Note: the PDK is modified. The flow below ran on IHP SG13G2 with a modified .lib file, in which the cells' delays, pin capacitances and power were randomly rescaled. The results are therefore not those of the original IHP SG13G2. The other PDK files (.lef, .gds, wire RC) are unchanged.

===== src/rtl/rgb_hue_pwm.sv =====
// N-channel hue-wheel PWM generator: a trapezoidal colour wheel swept across
// NUM_CH LED channels with programmable resolution, speed, polarity and direction.
module rgb_hue_pwm #(
  parameter int PWM_BITS         = 8,
  parameter int PERIODS_PER_STEP = 16,
  parameter int NUM_CH           = 3,
  parameter int ACTIVE_LOW       = 0
) (
  input  logic                              clk,
  input  logic                              rst,
  input  logic                              en,
  input  logic                              dir,
  output logic [NUM_CH-1:0]                 led,
  output logic [$clog2(2*NUM_CH)-1:0]       seg,
  output logic                              wrap
);

  localparam int B    = PWM_BITS;
  localparam int SEGS = 2 * NUM_CH;
  localparam int SW   = $clog2(SEGS);
  localparam int PW   = (PERIODS_PER_STEP > 1) ? $clog2(PERIODS_PER_STEP) : 1;

  localparam logic [B-1:0]  MAX      = {B{1'b1}};
  localparam logic [B:0]    FULL     = {1'b1, {B{1'b0}}};
  localparam logic [PW-1:0] PER_LAST = PW'(PERIODS_PER_STEP - 1);
  localparam logic [SW-1:0] SEG_LAST = SW'(SEGS - 1);
  localparam logic          POL      = (ACTIVE_LOW != 0);

  logic [B-1:0]  pwm_cnt;
  logic [PW-1:0] per_cnt;
  logic [B-1:0]  step;
  logic [B:0]    duty_q [NUM_CH];
  logic [B:0]    duty_d [NUM_CH];

  logic period_end;
  logic step_ev;
  logic step_wrap;
  logic seg_wrap;

  // Trapezoid profile indexed by the channel's position r relative to seg.
  function automatic logic [B:0] duty_of(input int r, input logic [B-1:0] s);
    if (r == 0 || r == SEGS - 1) return FULL;
    else if (r == 1)             return FULL - {1'b0, s};
    else if (r == SEGS - 2)      return {1'b0, s};
    else                         return '0;
  endfunction

  always_comb begin
    for (int c = 0; c < NUM_CH; c++) begin
      duty_d[c] = duty_of((int'(seg) + SEGS - 2 * c) % SEGS, step);
    end
  end

  assign period_end = en && (pwm_cnt == MAX);
  assign step_ev    = period_end && (per_cnt == PER_LAST);
  assign step_wrap  = dir ? (step == '0) : (step == MAX);
  assign seg_wrap   = step_ev && step_wrap && (dir ? (seg == '0) : (seg == SEG_LAST));

  // NOTE: every register here, including the small duty_q shadow array, is
  // explicitly reset so the first period after reset is deterministic duty 0.
  always_ff @(posedge clk) begin
    if (rst) begin
      pwm_cnt <= '0;
      per_cnt <= '0;
      step    <= '0;
      seg     <= '0;
      wrap    <= 1'b0;
      duty_q  <= '{default: '0};
      led     <= {NUM_CH{POL}};
    end else begin
      wrap <= seg_wrap;
      if (en) begin
        pwm_cnt <= pwm_cnt + 1'b1;
        for (int c = 0; c < NUM_CH; c++) begin
          led[c] <= ({1'b0, pwm_cnt} < duty_q[c]) ^ POL;
        end
        // Shadow latch at period end keeps the duty constant within a period.
        if (period_end) begin
          duty_q  <= duty_d;
          per_cnt <= (per_cnt == PER_LAST) ? '0 : per_cnt + 1'b1;
        end
        if (step_ev) begin
          step <= dir ? step - 1'b1 : step + 1'b1;
          if (step_wrap) begin
            if (dir) seg <= (seg == '0) ? SEG_LAST : seg - 1'b1;
            else     seg <= (seg == SEG_LAST) ? '0 : seg + 1'b1;
          end
        end
      end else begin
        led <= {NUM_CH{POL}};
      end
    end
  end

endmodule

===== config.mk =====
export PLATFORM = ihp-sg13g2
export DESIGN_NAME = rgb_hue_pwm
export DESIGN_NICKNAME = d
export VERILOG_FILES = /design/src/rtl/rgb_hue_pwm.sv
export SDC_FILE = /design/constraint.sdc
export NUM_CORES = 1
export LEC_CHECK = 0
export ABC_CLOCK_PERIOD_IN_PS = 1700
export BUFFER_PORTS_ARGS = -buffer_cell sg13g2_buf_2
export CAP_MARGIN = 20
export CORE_UTILIZATION = 55
export DETAILED_ROUTE_END_ITERATION = 8
export LIB_FILES = /design/modified/sg13g2_stdcell_typ_1p20V_25C.lib
export PLACE_DENSITY = 0.74
export SLEW_MARGIN = 20
export SYNTH_ARGS = -nofsm -noshare
export SYNTH_HDL_FRONTEND = slang
export SYNTH_SLANG_ARGS = --single-unit

===== constraint.sdc =====
create_clock -name clk -period 1.7 [get_ports clk]
set_input_delay 0 -clock clk [delete_from_list [all_inputs] [get_ports clk]]
set_output_delay 0 -clock clk [all_outputs]
set_load 0.1 [all_outputs]

===== ihp-sg13g2_excerpts/config.mk =====
# Excerpt of ihp-sg13g2/config.mk
# A value set with ?= is a default, which the design's own settings replace.
export DONT_USE_CELLS += \
sg13g2_lgcp_1 \
sg13g2_sighold \
sg13g2_slgcp_1 \
sg13g2_dfrbp_2
export MIN_ROUTING_LAYER    ?= Metal2
export MAX_ROUTING_LAYER    ?= Metal5

===== ihp-sg13g2_excerpts/tech.lef =====
# Excerpt of ihp-sg13g2/lef/sg13g2_tech.lef
LAYER Metal1
  TYPE ROUTING ;
  DIRECTION HORIZONTAL ;
  PITCH 0.42 ;
  WIDTH 0.16 ;
END Metal1
LAYER Metal2
  TYPE ROUTING ;
  DIRECTION VERTICAL ;
  PITCH 0.48 ;
  WIDTH 0.20 ;
END Metal2
LAYER Metal3
  TYPE ROUTING ;
  DIRECTION HORIZONTAL ;
  PITCH 0.42 ;
  WIDTH 0.20 ;
END Metal3
LAYER Metal4
  TYPE ROUTING ;
  DIRECTION VERTICAL ;
  PITCH 0.48 ;
  WIDTH 0.20 ;
END Metal4
LAYER Metal5
  TYPE ROUTING ;
  DIRECTION HORIZONTAL ;
  PITCH 0.42 ;
  WIDTH 0.20 ;
END Metal5
# Excerpt of ihp-sg13g2/lef/sg13g2_stdcell.lef
SITE CoreSite
  CLASS CORE ;
  SIZE 0.48 BY 3.78 ;
END CoreSite

===== ihp-sg13g2_excerpts/setRC.tcl =====
# Excerpt of ihp-sg13g2/setRC.tcl
# kohm/um and pF/um, for estimates until the routed wires are extracted.
set_layer_rc -layer Metal2 -resistance 2.53519E-03 -capacitance 1.69121E-04
set_layer_rc -layer Metal3 -resistance 1.54329E-03 -capacitance 1.82832E-04
set_layer_rc -layer Metal4 -resistance 6.31424E-04 -capacitance 1.66454E-04
set_layer_rc -layer Metal5 -resistance 6.84051E-04 -capacitance 8.57431E-05
set_wire_rc -signal -resistance 2.07259E-03 -capacitance 1.73072E-04
set_wire_rc -clock -resistance 2.48603E-03 -capacitance 1.44812E-04

===== ihp-sg13g2_excerpts/modified/cells.lib =====
/* Modified .lib (not the original IHP SG13G2 values) */
/* An excerpt, not the whole library; the values are the modified ones that the flow read. It holds,
   for a selection of cell families, the type with the most total area after synthesis of the first
   run. It also covers part of the worst setup path after synthesis of the first run. Delay tables
   are given for some arcs of that path, cut to the rows and columns near its slews and loads. Where
   several tables fit an arc's edges, the slowest sets its delay; tables that set no delay on this
   path are left out. Further tables are examples, with their first few index points only. Other
   cells, attributes and tables are omitted. */
/* /design/modified/sg13g2_stdcell_typ_1p20V_25C.lib (modified) */
library (sg13g2_stdcell_typ_1p20V_25C) {
  delay_model : table_lookup;
  capacitive_load_unit (1,pf);
  leakage_power_unit : "1pW";
  time_unit : "1ns";
  voltage_unit : "1V";
  nom_voltage : 1.2;
  power_lut_template (POWER_7x7ds1) {
    variable_1 : input_transition_time;
    variable_2 : total_output_net_capacitance;
  }
  lu_table_template (TIMING_DELAY_7x7ds1) {
    variable_1 : input_net_transition;
    variable_2 : total_output_net_capacitance;
  }
  power_lut_template (passive_POWER_7x1ds1) {
    variable_1 : input_transition_time;
  }
  cell (sg13g2_a21oi_1) {
    area : 9.072;
    cell_leakage_power : 91.5816;
    pin (Y) {
      direction : "output";
      function : "!((A1*A2)+B1)";
      internal_power () {
        related_pin : "B1";
        rise_power (POWER_7x7ds1) {
          index_1 ("0.0186, 0.0966, 0.174");
          index_2 ("0.001, 0.0234");
          values ( \
            "0.00275597, 0.00330585", \
            "0.00268293, 0.00300001", \
            "0.00287217, 0.00290594" \
          );
        }
      }
    }
    pin (A1) {
      direction : "input";
      capacitance : 0.00250155;
    }
    pin (A2) {
      direction : "input";
      capacitance : 0.00253108;
    }
    pin (B1) {
      direction : "input";
      capacitance : 0.00238898;
    }
  }
  cell (sg13g2_a221oi_1) {
    area : 14.5152;
    pin (Y) {
      direction : "output";
      function : "!((A1*A2)+(B1*B2)+C1)";
      timing () {
        related_pin : "B1";
        timing_sense : negative_unate;
        timing_type : combinational;
        when : "(A1 * !A2 * B2 * !C1)";
        cell_rise (TIMING_DELAY_7x7ds1) {
          index_1 ("0.0186, 0.0966");
          index_2 ("0.001, 0.0234, 0.039");
          values ( \
            "0.149834, 0.465084, 0.681046", \
            "0.191705, 0.511742, 0.72864" \
          );
        }
      }
    }
    pin (A1) {
      direction : "input";
      capacitance : 0.00246224;
    }
    pin (A2) {
      direction : "input";
      capacitance : 0.00249205;
    }
    pin (B1) {
      direction : "input";
      capacitance : 0.00242736;
    }
    pin (B2) {
      direction : "input";
      capacitance : 0.00250709;
    }
    pin (C1) {
      direction : "input";
      capacitance : 0.0023704;
    }
  }
  cell (sg13g2_and2_1) {
    area : 9.072;
    cell_leakage_power : 61.9245;
    pin (X) {
      direction : "output";
      function : "(A*B)";
      timing () {
        related_pin : "A";
        timing_sense : positive_unate;
        timing_type : combinational;
        cell_rise (TIMING_DELAY_7x7ds1) {
          index_1 ("0.0186, 0.0966");
          index_2 ("0.001, 0.0234");
          values ( \
            "0.0609937, 0.124275", \
            "0.0906082, 0.154785" \
          );
        }
      }
    }
    pin (A) {
      direction : "input";
      capacitance : 0.00251713;
    }
    pin (B) {
      direction : "input";
      capacitance : 0.00251076;
    }
  }
  cell (sg13g2_buf_1) {
    area : 7.2576;
    cell_leakage_power : 90.4599;
    pin (X) {
      direction : "output";
      function : "A";
    }
    pin (A) {
      direction : "input";
      capacitance : 0.00215022;
    }
  }
  cell (sg13g2_buf_2) {
    area : 9.072;
    pin (X) {
      direction : "output";
      function : "A";
      timing () {
        related_pin : "A";
        timing_sense : positive_unate;
        timing_type : combinational;
        cell_rise (TIMING_DELAY_7x7ds1) {
          index_1 ("0.0186, 0.0966, 0.174, 0.3294, 0.6408");
          index_2 ("0.001, 0.0468");
          values ( \
            "0.0571897, 0.128726", \
            "0.0953786, 0.168017", \
            "0.120088, 0.194238", \
            "0.155848, 0.234311", \
            "0.204956, 0.293504" \
          );
        }
      }
    }
    pin (A) {
      direction : "input";
      capacitance : 0.0024883;
    }
  }
  cell (sg13g2_dfrbpq_1) {
    area : 48.9888;
    cell_leakage_power : 224.627;
    pin (Q) {
      direction : "output";
      function : "IQ";
      timing () {
        related_pin : "CLK";
        timing_sense : non_unate;
        timing_type : rising_edge;
        cell_rise (TIMING_DELAY_7x7ds1) {
          index_1 ("0.0186, 0.0966");
          index_2 ("0.108, 0.18");
          values ( \
            "0.40153, 0.576806", \
            "0.434955, 0.610342" \
          );
        }
      }
    }
    pin (CLK) {
      direction : "input";
      capacitance : 0.00299125;
      internal_power () {
        rise_power (passive_POWER_7x1ds1) {
          index_1 ("0.0186, 0.0966, 0.174");
          values ( \
            "0.00972118, 0.00938124, 0.00940447" \
          );
        }
      }
    }
    pin (D) {
      direction : "input";
      capacitance : 0.00153319;
    }
    pin (RESET_B) {
      direction : "input";
      capacitance : 0.00549359;
    }
    ff (IQ,IQN) {
      clear : "RESET_B'";
      clocked_on : "CLK";
      next_state : "D";
    }
  }
  cell (sg13g2_inv_1) {
    area : 5.4432;
    cell_leakage_power : 35.2818;
    pin (Y) {
      direction : "output";
      function : "!(A)";
      timing () {
        related_pin : "A";
        timing_sense : negative_unate;
        timing_type : combinational;
        cell_rise (TIMING_DELAY_7x7ds1) {
          index_1 ("0.0186, 0.0966");
          index_2 ("0.001, 0.0234, 0.039");
          values ( \
            "0.0252946, 0.104423, 0.157609", \
            "0.0489951, 0.156676, 0.211981" \
          );
        }
      }
    }
    pin (A) {
      direction : "input";
      capacitance : 0.00266673;
    }
  }
  cell (sg13g2_mux2_1) {
    area : 18.144;
    cell_leakage_power : 155.194;
    pin (X) {
      direction : "output";
      function : "(!S*A0)+(S*A1)";
      timing () {
        related_pin : "A0";
        timing_sense : positive_unate;
        timing_type : combinational;
        cell_rise (TIMING_DELAY_7x7ds1) {
          index_1 ("0.0186, 0.0966");
          index_2 ("0.001, 0.0234");
          values ( \
            "0.0979808, 0.185564", \
            "0.142025, 0.230021" \
          );
        }
      }
    }
    pin (A0) {
      direction : "input";
      capacitance : 0.00225225;
    }
    pin (A1) {
      direction : "input";
      capacitance : 0.00233653;
    }
    pin (S) {
      direction : "input";
      capacitance : 0.00409075;
    }
  }
  cell (sg13g2_nand2b_1) {
    area : 9.072;
    pin (Y) {
      direction : "output";
      function : "!(!A_N*B)";
      timing () {
        related_pin : "B";
        timing_sense : negative_unate;
        timing_type : combinational;
        cell_fall (TIMING_DELAY_7x7ds1) {
          index_1 ("0.0186, 0.0966");
          index_2 ("0.001, 0.0234");
          values ( \
            "0.0412624, 0.144432", \
            "0.0666743, 0.183083" \
          );
        }
      }
    }
    pin (A_N) {
      direction : "input";
      capacitance : 0.0017489;
    }
    pin (B) {
      direction : "input";
      capacitance : 0.00235979;
    }
  }
  cell (sg13g2_nand3_1) {
    area : 9.072;
    cell_leakage_power : 70.6197;
    pin (Y) {
      direction : "output";
      function : "!(A*B*C)";
    }
    pin (A) {
      direction : "input";
      capacitance : 0.00224622;
    }
    pin (B) {
      direction : "input";
      capacitance : 0.0023474;
    }
    pin (C) {
      direction : "input";
      capacitance : 0.00232375;
    }
  }
  cell (sg13g2_nor2_1) {
    area : 7.2576;
    cell_leakage_power : 43.1202;
    pin (Y) {
      direction : "output";
      function : "!(A+B)";
      internal_power () {
        related_pin : "B";
        rise_power (POWER_7x7ds1) {
          index_1 ("0.0186, 0.0966");
          index_2 ("0.001, 0.0234, 0.039");
          values ( \
            "0.00356407, 0.00423069, 0.00423469", \
            "0.00343097, 0.00382655, 0.00388322" \
          );
        }
      }
    }
    pin (A) {
      direction : "input";
      capacitance : 0.00240214;
    }
    pin (B) {
      direction : "input";
      capacitance : 0.00230606;
    }
  }
  cell (sg13g2_nor2b_1) {
    area : 9.072;
    pin (Y) {
      direction : "output";
      function : "!(A+!B_N)";
      timing () {
        related_pin : "B_N";
        timing_sense : positive_unate;
        timing_type : combinational;
        cell_rise (TIMING_DELAY_7x7ds1) {
          index_1 ("0.0186, 0.0966, 0.174");
          index_2 ("0.001, 0.0234, 0.039");
          values ( \
            "0.0913011, 0.258063, 0.372102", \
            "0.133895, 0.300971, 0.415361", \
            "0.161276, 0.328582, 0.44293" \
          );
        }
      }
    }
    pin (A) {
      direction : "input";
      capacitance : 0.00230955;
    }
    pin (B_N) {
      direction : "input";
      capacitance : 0.00179008;
    }
  }
  cell (sg13g2_o21ai_1) {
    area : 9.072;
    cell_leakage_power : 86.1152;
    pin (Y) {
      direction : "output";
      function : "!((A1+A2)*B1)";
      timing () {
        related_pin : "A2";
        timing_sense : negative_unate;
        timing_type : combinational;
        cell_fall (TIMING_DELAY_7x7ds1) {
          index_1 ("0.0186, 0.0966, 0.174");
          index_2 ("0.001, 0.0234");
          values ( \
            "0.0467937, 0.159071", \
            "0.0744531, 0.200802", \
            "0.0895728, 0.235206" \
          );
        }
      }
    }
    pin (A1) {
      direction : "input";
      capacitance : 0.00340527;
    }
    pin (A2) {
      direction : "input";
      capacitance : 0.00337401;
    }
    pin (B1) {
      direction : "input";
      capacitance : 0.00324173;
    }
  }
  cell (sg13g2_or2_1) {
    area : 9.072;
    cell_leakage_power : 63.1923;
    pin (X) {
      direction : "output";
      function : "(A+B)";
      timing () {
        related_pin : "A";
        timing_sense : positive_unate;
        timing_type : combinational;
        cell_rise (TIMING_DELAY_7x7ds1) {
          index_1 ("0.0186, 0.0966");
          index_2 ("0.001, 0.0234, 0.039");
          values ( \
            "0.0687674, 0.149256, 0.202244", \
            "0.114107, 0.195234, 0.248287" \
          );
        }
      }
    }
    pin (A) {
      direction : "input";
      capacitance : 0.00209844;
    }
    pin (B) {
      direction : "input";
      capacitance : 0.00195255;
    }
  }
  cell (sg13g2_tiehi) {
    area : 7.2576;
    cell_leakage_power : 31.9364;
    pin (L_HI) {
      direction : "output";
      function : "1";
    }
  }
  cell (sg13g2_xnor2_1) {
    area : 14.5152;
    cell_leakage_power : 112.965;
    pin (Y) {
      direction : "output";
      function : "!(A^B)";
      timing () {
        related_pin : "A";
        timing_sense : non_unate;
        timing_type : combinational;
        cell_rise (TIMING_DELAY_7x7ds1) {
          index_1 ("0.0186, 0.0966, 0.174");
          index_2 ("0.001, 0.0234");
          values ( \
            "0.0728908, 0.249796", \
            "0.109797, 0.292901", \
            "0.132723, 0.330132" \
          );
        }
      }
    }
    pin (A) {
      direction : "input";
      capacitance : 0.00404769;
    }
    pin (B) {
      direction : "input";
      capacitance : 0.00366358;
    }
  }
}

(results with the modified .lib)
# == The excerpt's cells in the synthesized netlist of the first run ==
# synth_cells_by_type
lib_cell,n,area_um2
dfrbpq_1,54,2645.4
nor2_1,49,355.6
a21oi_1,37,335.7
o21ai_1,33,299.4
xnor2_1,20,290.3
a221oi_1,19,275.8
nor2b_1,22,199.6
nand3_1,21,190.5
nand2b_1,20,181.4
buf_1,24,174.2
inv_1,20,108.9
or2_1,9,81.6
and2_1,7,63.5
buf_2,7,63.5
mux2_1,1,18.1
tiehi,1,7.3
types not in the excerpt (16),96,1104.4
all cells,440,6395.2

# == Cell delays on the worst setup path before layout of the first run ==
# No wires, ideal clock.
# synth_launch
path_type,reg-to-reg
launch_clk_at_ns,0.0000
# synth_arcs
lib_cell,pins,edges,input_transition_ns,fanout,load_cap_pF,cell_delay_ns,t_out_ns
dfrbpq_1,CLK -> Q,rise -> rise,0.0000,5,0.1087,0.3952,0.3952
buf_2,A -> X,rise -> rise,0.3916,10,0.0266,0.2106,0.6058
nand2b_1,B -> Y,rise -> fall,0.0767,5,0.0121,0.1163,0.7221
nor2_1,B -> Y,fall -> rise,0.0960,1,0.0025,0.0864,0.8085
buf_2,A -> X,rise -> rise,0.0734,9,0.0231,0.1190,0.9275
nor2b_1,B_N -> Y,rise -> rise,0.0606,1,0.0036,0.1334,1.0608
o21ai_1,A2 -> Y,rise -> fall,0.0740,1,0.0024,0.0742,1.1351
a221oi_1,B1 -> Y,fall -> rise,0.0710,1,0.0015,0.1854,1.3205
# synth_capture
t_arrival_ns,1.3205
required_time_ns,1.5627
setup_slack_ns,0.2422

(results with the modified .lib)
==> Implementation_results.wiki, run 1 <==
{| class="wikitable"
! Metric !! Value
|-
| Post-Layout Inst Area || between 6000 and 7000 um2
|-
| Minimum clock period || 1521 ps
|-
| Sink count of the clock tree || 54
|-
| Detail-routed via count per cell || 6.203
|-
| Setup TNS || 0 ps
|-
| Hold buffer count at CTS || 1
|-
| CTS Root Buffer Type || sg13g2_buf_4
|-
| Result of the run || completed
|-
| Crit. End Element || register
|-
| Average routed wire per standard cell || about 22 um
|-
| Sequential cell area fraction in the yosys report || 41.37%
|-
| Htree depth || 3
|-
| Via count || 3,207
|-
| Number of inserted diodes || 0
|-
| Actual slew at the worst max-slew pin || 360.9 ps
|-
| Initial core utilization || 56.20%
|-
| Placement-stage cell area || 6751 um2
|-
| HPWL after detailed placement || 8947 um
|-
| Number of slew-limit violations in the final report || 0
|-
| Logic pwr share || 4.9%
|-
| Number of hold violations in the final report || 0
|-
| Number of iterations in the first detailed-routing pass || 5
|-
| Top area cells in the synthesized netlist || sg13g2_dfrbpq_1 (41%), sg13g2_nor2_1 (5.6%), sg13g2_a21oi_1 (5.2%), sg13g2_o21ai_1 (4.7%), sg13g2_xnor2_1 (4.5%)
|-
| Wire length of the first global-routing pass || around 19,000 um
|-
| Area share of the largest cell type after synthesis || 41.37%
|-
| Power share of the clock group || 26.0%
|-
| Maximum fanout along the worst path || 8
|-
| Standard cell core area || 11,380 um2
|-
| Die ar. || 20,400 um2
|-
| Number of max-fanout violations in the final report || 0
|-
| Total number of tap cells || 0
|-
| Die Y || 142.8 um
|-
| Post-synthesis to final-layout area growth || 8.312%
|-
| Gr usage total || 8.012%
|-
| Weighted congestion at the end of routability-driven global placement || 0.4823
|-
| Max cap viols || 0
|-
| Number of top-level design ports || 11
|-
| Net switching share of the total power || 16.30%
|-
| Worst setup path class || reg2reg
|-
| Post-synthesis cell type count || 32
|-
| Fmax || 657.3 MHz
|-
| Number of CTS-inserted buffers || 9
|-
| Unrepaired setup endpoints after global routing || no
|-
| Ratio of final minimum period to clock period || 89.49%
|-
| Number of warnings issued by yosys || 1
|-
| Net switching power || ~0.36 mW
|-
| Internal Dissipation || 1.837 mW
|-
| Number of instances resized during post-cts repair || 0
|-
| Layout Nets || 521
|-
| Endpoint required time on the critical path || 1820 ps
|-
| Largest net degree at the start of global routing || 9
|-
| Static leakage || 171.2 nW
|-
| Final global-route overflow total || 0
|-
| Number of instances in the synthesized netlist || 440
|-
| Antenna Violating Nets Remaining || 0
|-
| Setup Buffers After CTS || 0
|-
| Clock-pin transition on the worst setup and hold timing paths || 50 ps
|-
| Relative slew slack || 85.61%
|-
| Post-Route WL || 11,240 um
|-
| Class of the most critical hold timing path || in2reg
|-
| Remaining routing DRC violations || 0
|-
| Critical path data arrival time || between 1500 and 2000 ps
|-
| DIE WIDTH || 142.8 um
|-
| Most frequent cells in the layout || sg13g2_dfrbpq_1 (54), sg13g2_tiehi (54), sg13g2_nor2_1 (49), sg13g2_buf_1 (44), sg13g2_a21oi_1 (37)
|-
| Final number of setup-violating endpoints || 0
|-
| Initial antenna violation count || 0
|-
| Clock Tree Buf Depth || 2
|-
| Cell type with the highest aggregate area in the netlist || sg13g2_dfrbpq_1
|-
| Layout cell share with drive strength beyond 1 || 5.029%
|-
| Vias in the first global route || 3,099
|-
| CTS tree || done
|-
| Number of DRC violations after detailed-routing iteration 0 || around 250
|-
| Synthesized area per cell || 14.54 um2
|-
| Number of rows in the core area || 28
|-
| Crit start category || register
|-
| Number of synthesized register bits || 54
|-
| Quantity of I/O buffers inserted on ports || 10
|-
| Cell Area, Synth || 6396 um2
|-
| Ratio of total power to cell area || 316.8 nW/um2
|-
| Part of the power in registers || 69.1%
|-
| Worst-case clock skew || 8.221 ps
|-
| Clock latency reported for the late side of the worst-skew pair || 240 ps
|-
| Maximum vdd ir drop || 3108 uV
|}
==> metrics by stage <==
stage	setup slack, ps	hold WS (ps)	utilization, %	power [mW]	instances
finish	178.7	34.68	60.87	2.195	517
floorplan	242.2	143.8	-	1.630	493
detailed placement	211.4	197.8	59.33	1.643	505
global route	34.14	5.052	60.87	2.272	517
CTS	183.2	17.88	60.87	2.211	517
global placement	202.4	194.8	59.33	1.640	505
==> layout make-up <==
type | instances | area (um2)
inverter | 20 | 108.9
multi-input combinational | 322 | 3186
tie | 54 | 391.9
timing repair buffer | 56 | 435.5
sequential | 54 | 2645
fill | 617 | 4453
clock buffer | 11 | 159.7
==> cells in the mapped netlist (all sizes together) <==
| library cell | number |
|---|---|
| nor2b | 22 |
| nand3 | 21 |
| dfrbpq | 54 |
| nand2 | 18 |
| or3 | 1 |
| nor2 | 49 |
| inv | 20 |
| a21oi | 38 |
| tiehi | 1 |
| or2 | 9 |
| and4 | 1 |
| a221oi | 19 |
| nand2b | 20 |
| or4 | 3 |
| nor3 | 19 |
| a21o | 1 |
| a22oi | 14 |
| mux2 | 1 |
| nor4 | 5 |
| xnor2 | 20 |
| buf | 43 |
| nand4 | 9 |
| xor2 | 8 |
| and3 | 2 |
| o21ai | 33 |
| and2 | 7 |
| nand3b | 2 |
==> final timing paths <==
path,slack (ps),end,depth (start not counted),from
worst max-delay path,180,duty_q[0],6,pwm_cnt[6]
worst min register to register,310,duty_q[9],2,duty_q[9]
worst min-delay path,30,pwm_cnt[0],3,en
worst max register to register,180,duty_q[0],6,pwm_cnt[6]
==> cell families (layout without fill, tap and decap cells) <==
| kind of cell | Yosys count | in the layout | share of synthesized area (%) |
|---|---|---|---|
| other cells | 1 | 54 | 0.1135 |
| compound gates | 105 | 105 | 17.04 |
| mux | 1 | 1 | 0.2837 |
| xor+xnor | 28 | 28 | 6.355 |
| simple gates | 188 | 188 | 26.13 |
| flops | 54 | 54 | 41.37 |
| buf+inv | 63 | 87 | 8.710 |
==> sequential cells by signal, indices dropped and copies added (netlist names) <==
name / count
led: 3
wrap: 1
per_cnt: 4
duty_q: 27
step: 8
seg: 3
pwm_cnt: 8
==> worst max-delay path, stage by stage, from the launching register on <==
cell	delay [ps]
sg13g2_dfrbpq_1	210
sg13g2_nand4_1	280
sg13g2_or2_1	210
sg13g2_or2_1	230
sg13g2_buf_1	180
sg13g2_or2_1	170
sg13g2_a21oi_1	130
==> power by group through the flow <==
stage | Combinational, mW | Clock [mW] | Sequential, mW
floorplan | 0.0836 | 0 | 1.55
global placement | 0.101 | 0 | 1.54
detailed placement | 0.103 | 0 | 1.54
CTS | 0.105 | 0.590 | 1.51
global route | 0.120 | 0.638 | 1.51
finish | 0.107 | 0.572 | 1.52
==> per-layer routing <==
layer | global-route usage, % | wire length (um) | vias up
Metal5 | 0 | 11 | -
Metal4 | 0 | 672 | 5
Metal3 | 11.52 | 4679 | 115
Metal2 | 21.71 | 5876 | 1426
Metal1 | - | - | 1661
Note: power is estimated with default switching activity, not from simulation.
==> run 2, diff against run 1 <==
- ABC_CLOCK_PERIOD_IN_PS: 1700 -> 1450
- clock period: 1.7 -> 1.45 ns (I/O delays scaled with it)
(results with the modified .lib)
==> run 2 against run 1 <==
Global-route usage grew 0.24 points. Combinational power is 23% higher. Sequential share of layout area is 1.4 points lower. First-iteration DRC count rose by 7.9%. Sequential cell count stayed put. Via count grew 3.5%. Clock power rose by 29%. Maximum frequency is 13% higher. Critical path depth unchanged. Worst setup slack lost 71 ps.
==> Implementation_results.wiki, run 2 (synthesis results as in run 1) <==
{| class="wikitable"
! Metric !! Value
|-
| Worst-case clock skew || 11.06 ps (+2.838 ps)
|-
| Power share of the clock group || 27.9% (+1.9 points)
|-
| Layout cell share with drive strength beyond 1 || 7.130% (+2.1 points)
|-
| Number of hold violations in the final report || 0 (unchanged)
|-
| Flip-flop and latch area || 2647 um2 (about the same)
|-
| Net switching power || 0.4448 mW (+24%)
|-
| Worst setup path class || reg2reg
|-
| Average routed wire per standard cell || 21.48 um (-1.2%)
|-
| Most frequent standard cell in the layout excluding fill and tap cells || sg13g2_buf_1
|-
| Registers with the most flip-flops || duty_q: 27 flops, pwm_cnt: 8 flops, step: 8 flops
|-
| Number of CTS-inserted buffers || 9 (unchanged)
|-
| Die Y || 142.8 um (unchanged)
|-
| Post-route Metal2 wirelength || 6119 um (+4.1%)
|-
| Crit-path cells || buf_1 -> or2_1 -> nor2_1 -> buf_1 -> a22oi_1 -> a21oi_1
|-
| Via count || 3,318 (+3.5%)
|-
| Maximum vdd ir drop || 5479 uV (+76%)
|-
| Logic pwr share || 5.0% (about the same)
|-
| Flip-flop count of the largest register after layout || 27 (unchanged)
|-
| Final core utilization || 63.31% (+2.4 points)
|-
| Die ar. || 20,400 um2 (unchanged)
|-
| Standard cell core area || 11,380 um2 (unchanged)
|-
| Weighted congestion at the end of routability-driven global placement || 0.4701 (-2.5%)
|-
| Part of the power in registers || 67.1% (-2.0 points)
|-
| Clock-pin transition on the worst setup and hold timing paths || 60 ps (about the same)
|-
| Clock latency reported for the late side of the worst-skew pair || 250 ps (about the same)
|-
| Hold Crit Endpoint || pwm_cnt[0]
|-
| Net switching share of the total power || 16.81% (+0.51 points)
|-
| Quantity of I/O buffers inserted on ports || 10 (unchanged)
|-
| Ratio of total power to cell area || 367.3 nW/um2 (+16%)
|-
| Finished Layout Cells || 547 (+5.8%)
|-
| Class of the most critical hold timing path || in2reg
|-
| Slowest library cell on the worst path || sg13g2_a21oi_1
|-
| Final global-route overflow total || 0 (unchanged)
|-
| Maximum fanout along the worst path || 8 (unchanged)
|-
| CTS Root Buffer Type || sg13g2_buf_4
|-
| Metal3 wire len || 4820 um (+3.0%)
|-
| Max cap viols || 0 (unchanged)
|-
| Total number of tap cells || 0 (unchanged)
|-
| Htree depth || 3 (unchanged)
|-
| Ratio of final minimum period to clock period || 92.58% (+3.1 points)
|-
| Reg-to-reg startpoint || seg[0]
|-
| Post-synthesis to final-layout area growth || 12.65%
|-
| Endpoint required time on the critical path || 1560 ps (-260 ps)
|-
| Detail-routed via count per cell || 6.066 (-2.2%)
|-
| Worst hold path cell count || 3 (unchanged)
|-
| Number of top-level design ports || 11 (unchanged)
|-
| Reg2reg setup slack || 110 ps (-70 ps)
|-
| Post-Route WL || 11,750 um (+4.6%)
|-
| Relative slew slack || 86.77% (+1.2 points)
|-
| Largest net degree at the start of global routing || 9 (unchanged)
|-
| Critical path data arrival time || 1450 ps (-190 ps)
|-
| Number of iterations in the first detailed-routing pass || 4 (-1)
|-
| Multi-input gate area in the final layout || 3197 um2 (+0.34%)
|-
| Routed Metal4 length || 773 um (+15%)
|-
| Number of slew-limit violations in the final report || 0 (unchanged)
|-
| Minimum clock period || 1342 ps (-178.9 ps)
|-
| Internal Dissipation || 2.202 mW (+20%)
|-
| Clock Tree Buf Depth || 2 (unchanged)
|-
| Gr usage total || 8.257% (+0.24 points)
|-
| Number of max-fanout violations in the final report || 0 (unchanged)
|-
| Cell Count Post-Placement || 522 (+3.4%)
|-
| Fmax || 744.9 MHz (+13%)
|-
| HPWL after detailed placement || 9310 um (+4.1%)
|-
| Most frequent cells in the layout || sg13g2_buf_1 (65), sg13g2_tiehi (54), sg13g2_dfrbpq_1 (53), sg13g2_nor2_1 (48), sg13g2_a21oi_1 (36)
|-
| Number of inserted diodes || 0 (unchanged)
|-
| Remaining routing DRC violations || 0 (unchanged)
|-
| DIE WIDTH || 142.8 um (unchanged)
|-
| Number of fill cells in the layout || 654 (+6.0%)
|-
| Number of rows in the core area || 28 (unchanged)
|-
| Static leakage || 158.8 nW (-7.2%)
|-
| Wire length of the first global-routing pass || 19,210 um (+2.2%)
|-
| Final number of setup-violating endpoints || 0 (unchanged)
|-
| Crit. End Element || register
|-
| Logic depth of the worst register-to-register path || 6 (unchanged)
|-
| Number of DRC violations after detailed-routing iteration 0 || 272 (+7.9%)
|-
| Initial core utilization || 56.20% (unchanged)
|-
| Antenna Violating Nets Remaining || 0 (unchanged)
|-
| Sink count of the clock tree || 54 (unchanged)
|-
| Slowest cell delay on critical path || 220 ps (-60 ps)
|-
| Cell repeated most along the worst path || sg13g2_buf_1
|-
| Startpoint of the tightest hold check path || en
|-
| CTS tree || done
|-
| Crit start category || register
|-
| Result of the run || completed
|-
| Actual slew at the worst max-slew pin || 331.8 ps (-29.01 ps)
|-
| Most flops, register || duty_q
|-
| Vias in the first global route || 3,238 (+4.5%)
|-
| Hold WS || 23.37 ps (-11.30 ps)
|-
| Reg2Reg Capture Point || duty_q[22]
|-
| Layout Nets || 546 (+4.8%)
|-
| Initial antenna violation count || 0 (unchanged)
|}
-- run 2: layer usage --
layer	part of all wire, %	track usage [%]
Metal3	41	12.22
Metal2	52	21.46
Metal5	0.31	0
Metal4	6.6	0.4561
-- run 2: final cells by class --
type | count | share of cell area [%]
repair buffers | 81 | 9.217
multi-input cells | 322 | 44.37
flip-flops and latches | 54 | 36.74
inverters | 20 | 1.511
clock buffers | 16 | 2.720
tie cells | 54 | 5.439
-- run 2: metrics by stage --
stage / instance area [um2] / TNS, ps / setup slack, ps / total power, mW
floorplan: 6782 / 0 / 2.922 / 1.911
global placement: 6911 / 0 / 104.4 / 1.927
detailed placement: 6911 / 0 / 52.59 / 1.931
CTS: 7123 / 0 / 20.10 / 2.664
global route: 7205 / -10.15 / -5.343 / 2.736
finish: 7205 / 0 / 107.6 / 2.647
-- run 2: how the worst max path moves through the flow --
stage,slack (ps),from,endpoint,depth (start not counted)
final,110,seg[0],duty_q[22],6
after global routing,-5,seg[2],duty_q[22],5
after CTS,20,seg[2],duty_q[22],5
after detailed placement,50,seg[2],duty_q[22],5
after global placement,100,seg[2],duty_q[22],5
after floorplan,3,seg[2],duty_q[16],4
-- run 2: worst max-delay path: cells and delay by family (launching register included) --
kind                   cells  cell delay, ps
AOI/OAI and AO/OA          2             430
buffers and inverters      2             280
DFF                        1             200
and+or+nand+nor            2             290
-- run 2: power groups by stage --
| stage | sequential [mW] | combinational [mW] | clock (mW) |
|---|---|---|---|
| 2_1_floorplan | 1.81 | 0.0980 | 0 |
| 3_3_place_gp | 1.80 | 0.123 | 0 |
| 3_5_place_dp | 1.80 | 0.126 | 0 |
| 4_1_cts | 1.77 | 0.128 | 0.761 |
| 5_1_grt | 1.77 | 0.145 | 0.819 |
| 6_report | 1.78 | 0.132 | 0.739 |
-- run 2: timing repair --
item	CTS	global route
hold buffers	1	0
resized for setup	0	5
setup buffers	0	8
hold endpoints to repair	3	0
setup endpoints to repair	0	15
==> run 3, diff against run 2 <==
- CTS_BUF_LIST: not set -> sg13g2_buf_16
(results with the modified .lib)
==> run 3 against run 2 <==
Clock-buffer cell count shrank 7. Hold slack gained 85 ps. Largest cell class unchanged. Clock power grew 110%. Critical endpoint is now duty_q[15]. Wire length grew 0.33%. Combinational power is essentially flat. Cell count shrank 0.91%. Highest routed layer unchanged. First-iteration DRC count shrank 2.2%. Via count shrank 0.33%. Clock skew shrank 4.7 ps. Global-route usage is essentially flat. Worst setup slack gained 1.2 ps. Power grew 32%.
==> Implementation_results.wiki, run 3 (synthesis results as in run 1) <==
{| class="wikitable"
! Metric !! Value
|-
| Weighted congestion at the end of routability-driven global placement || 0.4701 (unchanged)
|-
| Crit. End Element || register
|-
| Post-route Metal2 wirelength || 6203 um (+1.4%)
|-
| Gr usage total || 8.297% (+0.040 points)
|-
| Number of max-fanout violations in the final report || 0 (unchanged)
|-
| Class of the most critical hold timing path || in2reg
|-
| Fmax || 745.6 MHz (about the same)
|-
| Setup TNS || 0 ps (unchanged)
|-
| Final number of setup-violating endpoints || 0 (unchanged)
|-
| Remaining routing DRC violations || 0 (unchanged)
|-
| Number of rows in the core area || 28 (unchanged)
|-
| Number of top-level design ports || 11 (unchanged)
|-
| Maximum fanout along the worst path || 5 (-3)
|-
| Layout cell share with drive strength beyond 1 || 6.458% (-0.67 points)
|-
| Unrepaired setup endpoints after global routing || no
|-
| Number of CTS-inserted buffers || 9 (unchanged)
|-
| Total number of tap cells || 0 (unchanged)
|-
| Clock-pin transition on the worst setup and hold timing paths || 30 ps (-30 ps)
|-
| Max cap viols || 0 (unchanged)
|-
| Result of the run || completed
|-
| Antenna Violating Nets Remaining || 0 (unchanged)
|-
| Maximum vdd ir drop || 9378 uV (+71%)
|-
| Post-Route WL || 11,790 um (+0.33%)
|-
| Hold WS || 108.3 ps (+84.97 ps)
|-
| Worst setup path class || reg2reg
|-
| Clock Tree Buf Depth || 2 (unchanged)
|-
| Ratio of total power to cell area || 470.1 nW/um2 (+28%)
|-
| Largest net degree at the start of global routing || 9 (unchanged)
|-
| Actual slew at the worst max-slew pin || 315.1 ps (-16.75 ps)
|-
| Wire length of the first global-routing pass || 19,320 um (+0.56%)
|-
| Ratio of final minimum period to clock period || 92.50% (about the same)
|-
| Number of inserted diodes || 0 (unchanged)
|-
| Initial core utilization || 56.20% (unchanged)
|-
| Number of DRC violations after detailed-routing iteration 0 || 266 (-2.2%)
|-
| DIE WIDTH || 142.8 um (unchanged)
|-
| Routed Metal4 length || 719 um (-7.0%)
|-
| Endpoint required time on the critical path || 1490 ps (-70 ps)
|-
| Clock latency reported for the late side of the worst-skew pair || 170 ps (-80 ps)
|-
| HPWL after detailed placement || 9310 um (unchanged)
|-
| Htree depth || 3 (unchanged)
|-
| Post-synthesis to final-layout area growth || 15.77%
|-
| Flip-flop count of the largest register after layout || 27 (unchanged)
|-
| Standard cell core area || 11,380 um2 (unchanged)
|-
| Most frequent standard cell in the layout excluding fill and tap cells || sg13g2_buf_1
|-
| Sink count of the clock tree || 54 (unchanged)
|-
| Initial antenna violation count || 0 (unchanged)
|-
| Crit start category || register
|-
| Layout Nets || 541 (-0.92%)
|-
| Metal3 wire len || 4848 um (+0.58%)
|-
| Number of slew-limit violations in the final report || 0 (unchanged)
|-
| Number of iterations in the first detailed-routing pass || 5 (+1)
|-
| Via count || 3,307 (-0.33%)
|-
| Final global-route overflow total || 0 (unchanged)
|-
| Flip-flop and latch area || 2647 um2 (unchanged)
|-
| Most flops, register || duty_q
|-
| Vias in the first global route || 3,244 (+0.19%)
|-
| Average routed wire per standard cell || 21.75 um (+1.3%)
|-
| Worst-case clock skew || 6.385 ps (-4.674 ps)
|-
| Minimum clock period || 1341 ps (-1.209 ps)
|-
| Static leakage || 159.1 nW (+0.19%)
|-
| Quantity of I/O buffers inserted on ports || 10 (unchanged)
|-
| Critical path data arrival time || 1380 ps (-70 ps)
|-
| CTS Root Buffer Type || sg13g2_buf_16
|-
| Detail-routed via count per cell || 6.101 (+0.59%)
|-
| Final core utilization || 65.07% (+1.8 points)
|-
| Relative slew slack || 87.43% (+0.67 points)
|-
| Multi-input gate area in the final layout || 3193 um2 (-0.11%)
|-
| CTS tree || done
|-
| Number of hold violations in the final report || 0 (unchanged)
|-
| Die ar. || 20,400 um2 (unchanged)
|-
| Uppermost routed layer || Metal5
|-
| Registers with the most flip-flops || duty_q: 27 flops, pwm_cnt: 8 flops, step: 8 flops
|-
| Most frequent cells in the layout || sg13g2_buf_1 (56), sg13g2_tiehi (54), sg13g2_dfrbpq_1 (53), sg13g2_nor2_1 (49), sg13g2_a21oi_1 (36)
|-
| Die Y || 142.8 um (unchanged)
|-
| Number of fill cells in the layout || 629 (-3.8%)
|}
-- run 3: changes by cell type in the layout (fill, tap and decap cells not counted) --
cell           change
sg13g2_buf_1       -9
sg13g2_buf_16      +9
sg13g2_buf_2       -1
sg13g2_buf_4      -10
sg13g2_buf_8       -1
sg13g2_inv_1       +7
sg13g2_nor2_1      +1
sg13g2_nor2_2      -1
-- run 3: what timing repair did --
item	4_1_cts	5_1_grt
gates resized for setup	0	2
setup buffers	0	3
setup endpoints to repair	0	8
hold endpoints to repair	3	0
hold buffers	1	0
-- run 3: power breakdown --
group / switching (mW) / internal, mW / total [mW]
logic: 0.0846 / 0.0466 / 0.131
registers: 0.00437 / 1.79 / 1.79
clock network: 0.455 / 1.10 / 1.56
-- run 3: area by class of cell --
cell class / count / share of cell area (%)
tie: 54 / 5.293
timing repair buffer: 76 / 8.331
clock inverter: 7 / 0.5146
inverter: 20 / 1.470
multi-input combinational: 322 / 43.13
clock buffer: 9 / 5.513
sequential: 54 / 35.75
-- run 3: metal layers --
layer / global-route usage [%] / up-vias
Metal1: - / 1701
Metal2: 21.51 / 1470
Metal3: 12.15 / 132
Metal4: 0.6842 / 4
Metal5: 0 / -
-- run 3: through the flow --
| stage | std cells | setup WS, ps | area [um2] | power, mW |
|---|---|---|---|---|
| floorplan | 493 | 2.922 | 6782 | 1.911 |
| global placement | 522 | 104.4 | 6911 | 1.927 |
| detailed placement | 522 | 52.59 | 6911 | 1.931 |
| CTS | 539 | 40.56 | 7374 | 3.504 |
| global route | 542 | 2.453 | 7405 | 3.575 |
| finish | 542 | 108.8 | 7405 | 3.481 |
-- run 3: final timing paths --
| kind | startpoint | end | slack (ps) | cells past startpoint |
|---|---|---|---|---|
| worst max-delay path | step[1] | duty_q[15] | 110 | 5 |
| worst min-delay path | en | pwm_cnt[0] | 110 | 3 |
| worst max register to register | step[1] | duty_q[15] | 110 | 5 |
| worst min register to register | duty_q[26] | duty_q[26] | 290 | 2 |
-- run 3: critical path, stage by stage, from the launching register on --
cell	delay (ps)
sg13g2_dfrbpq_1	170
sg13g2_or4_1	340
sg13g2_nor3_2	170
sg13g2_nor3_1	90
sg13g2_a221oi_1	250
sg13g2_a21oi_1	190
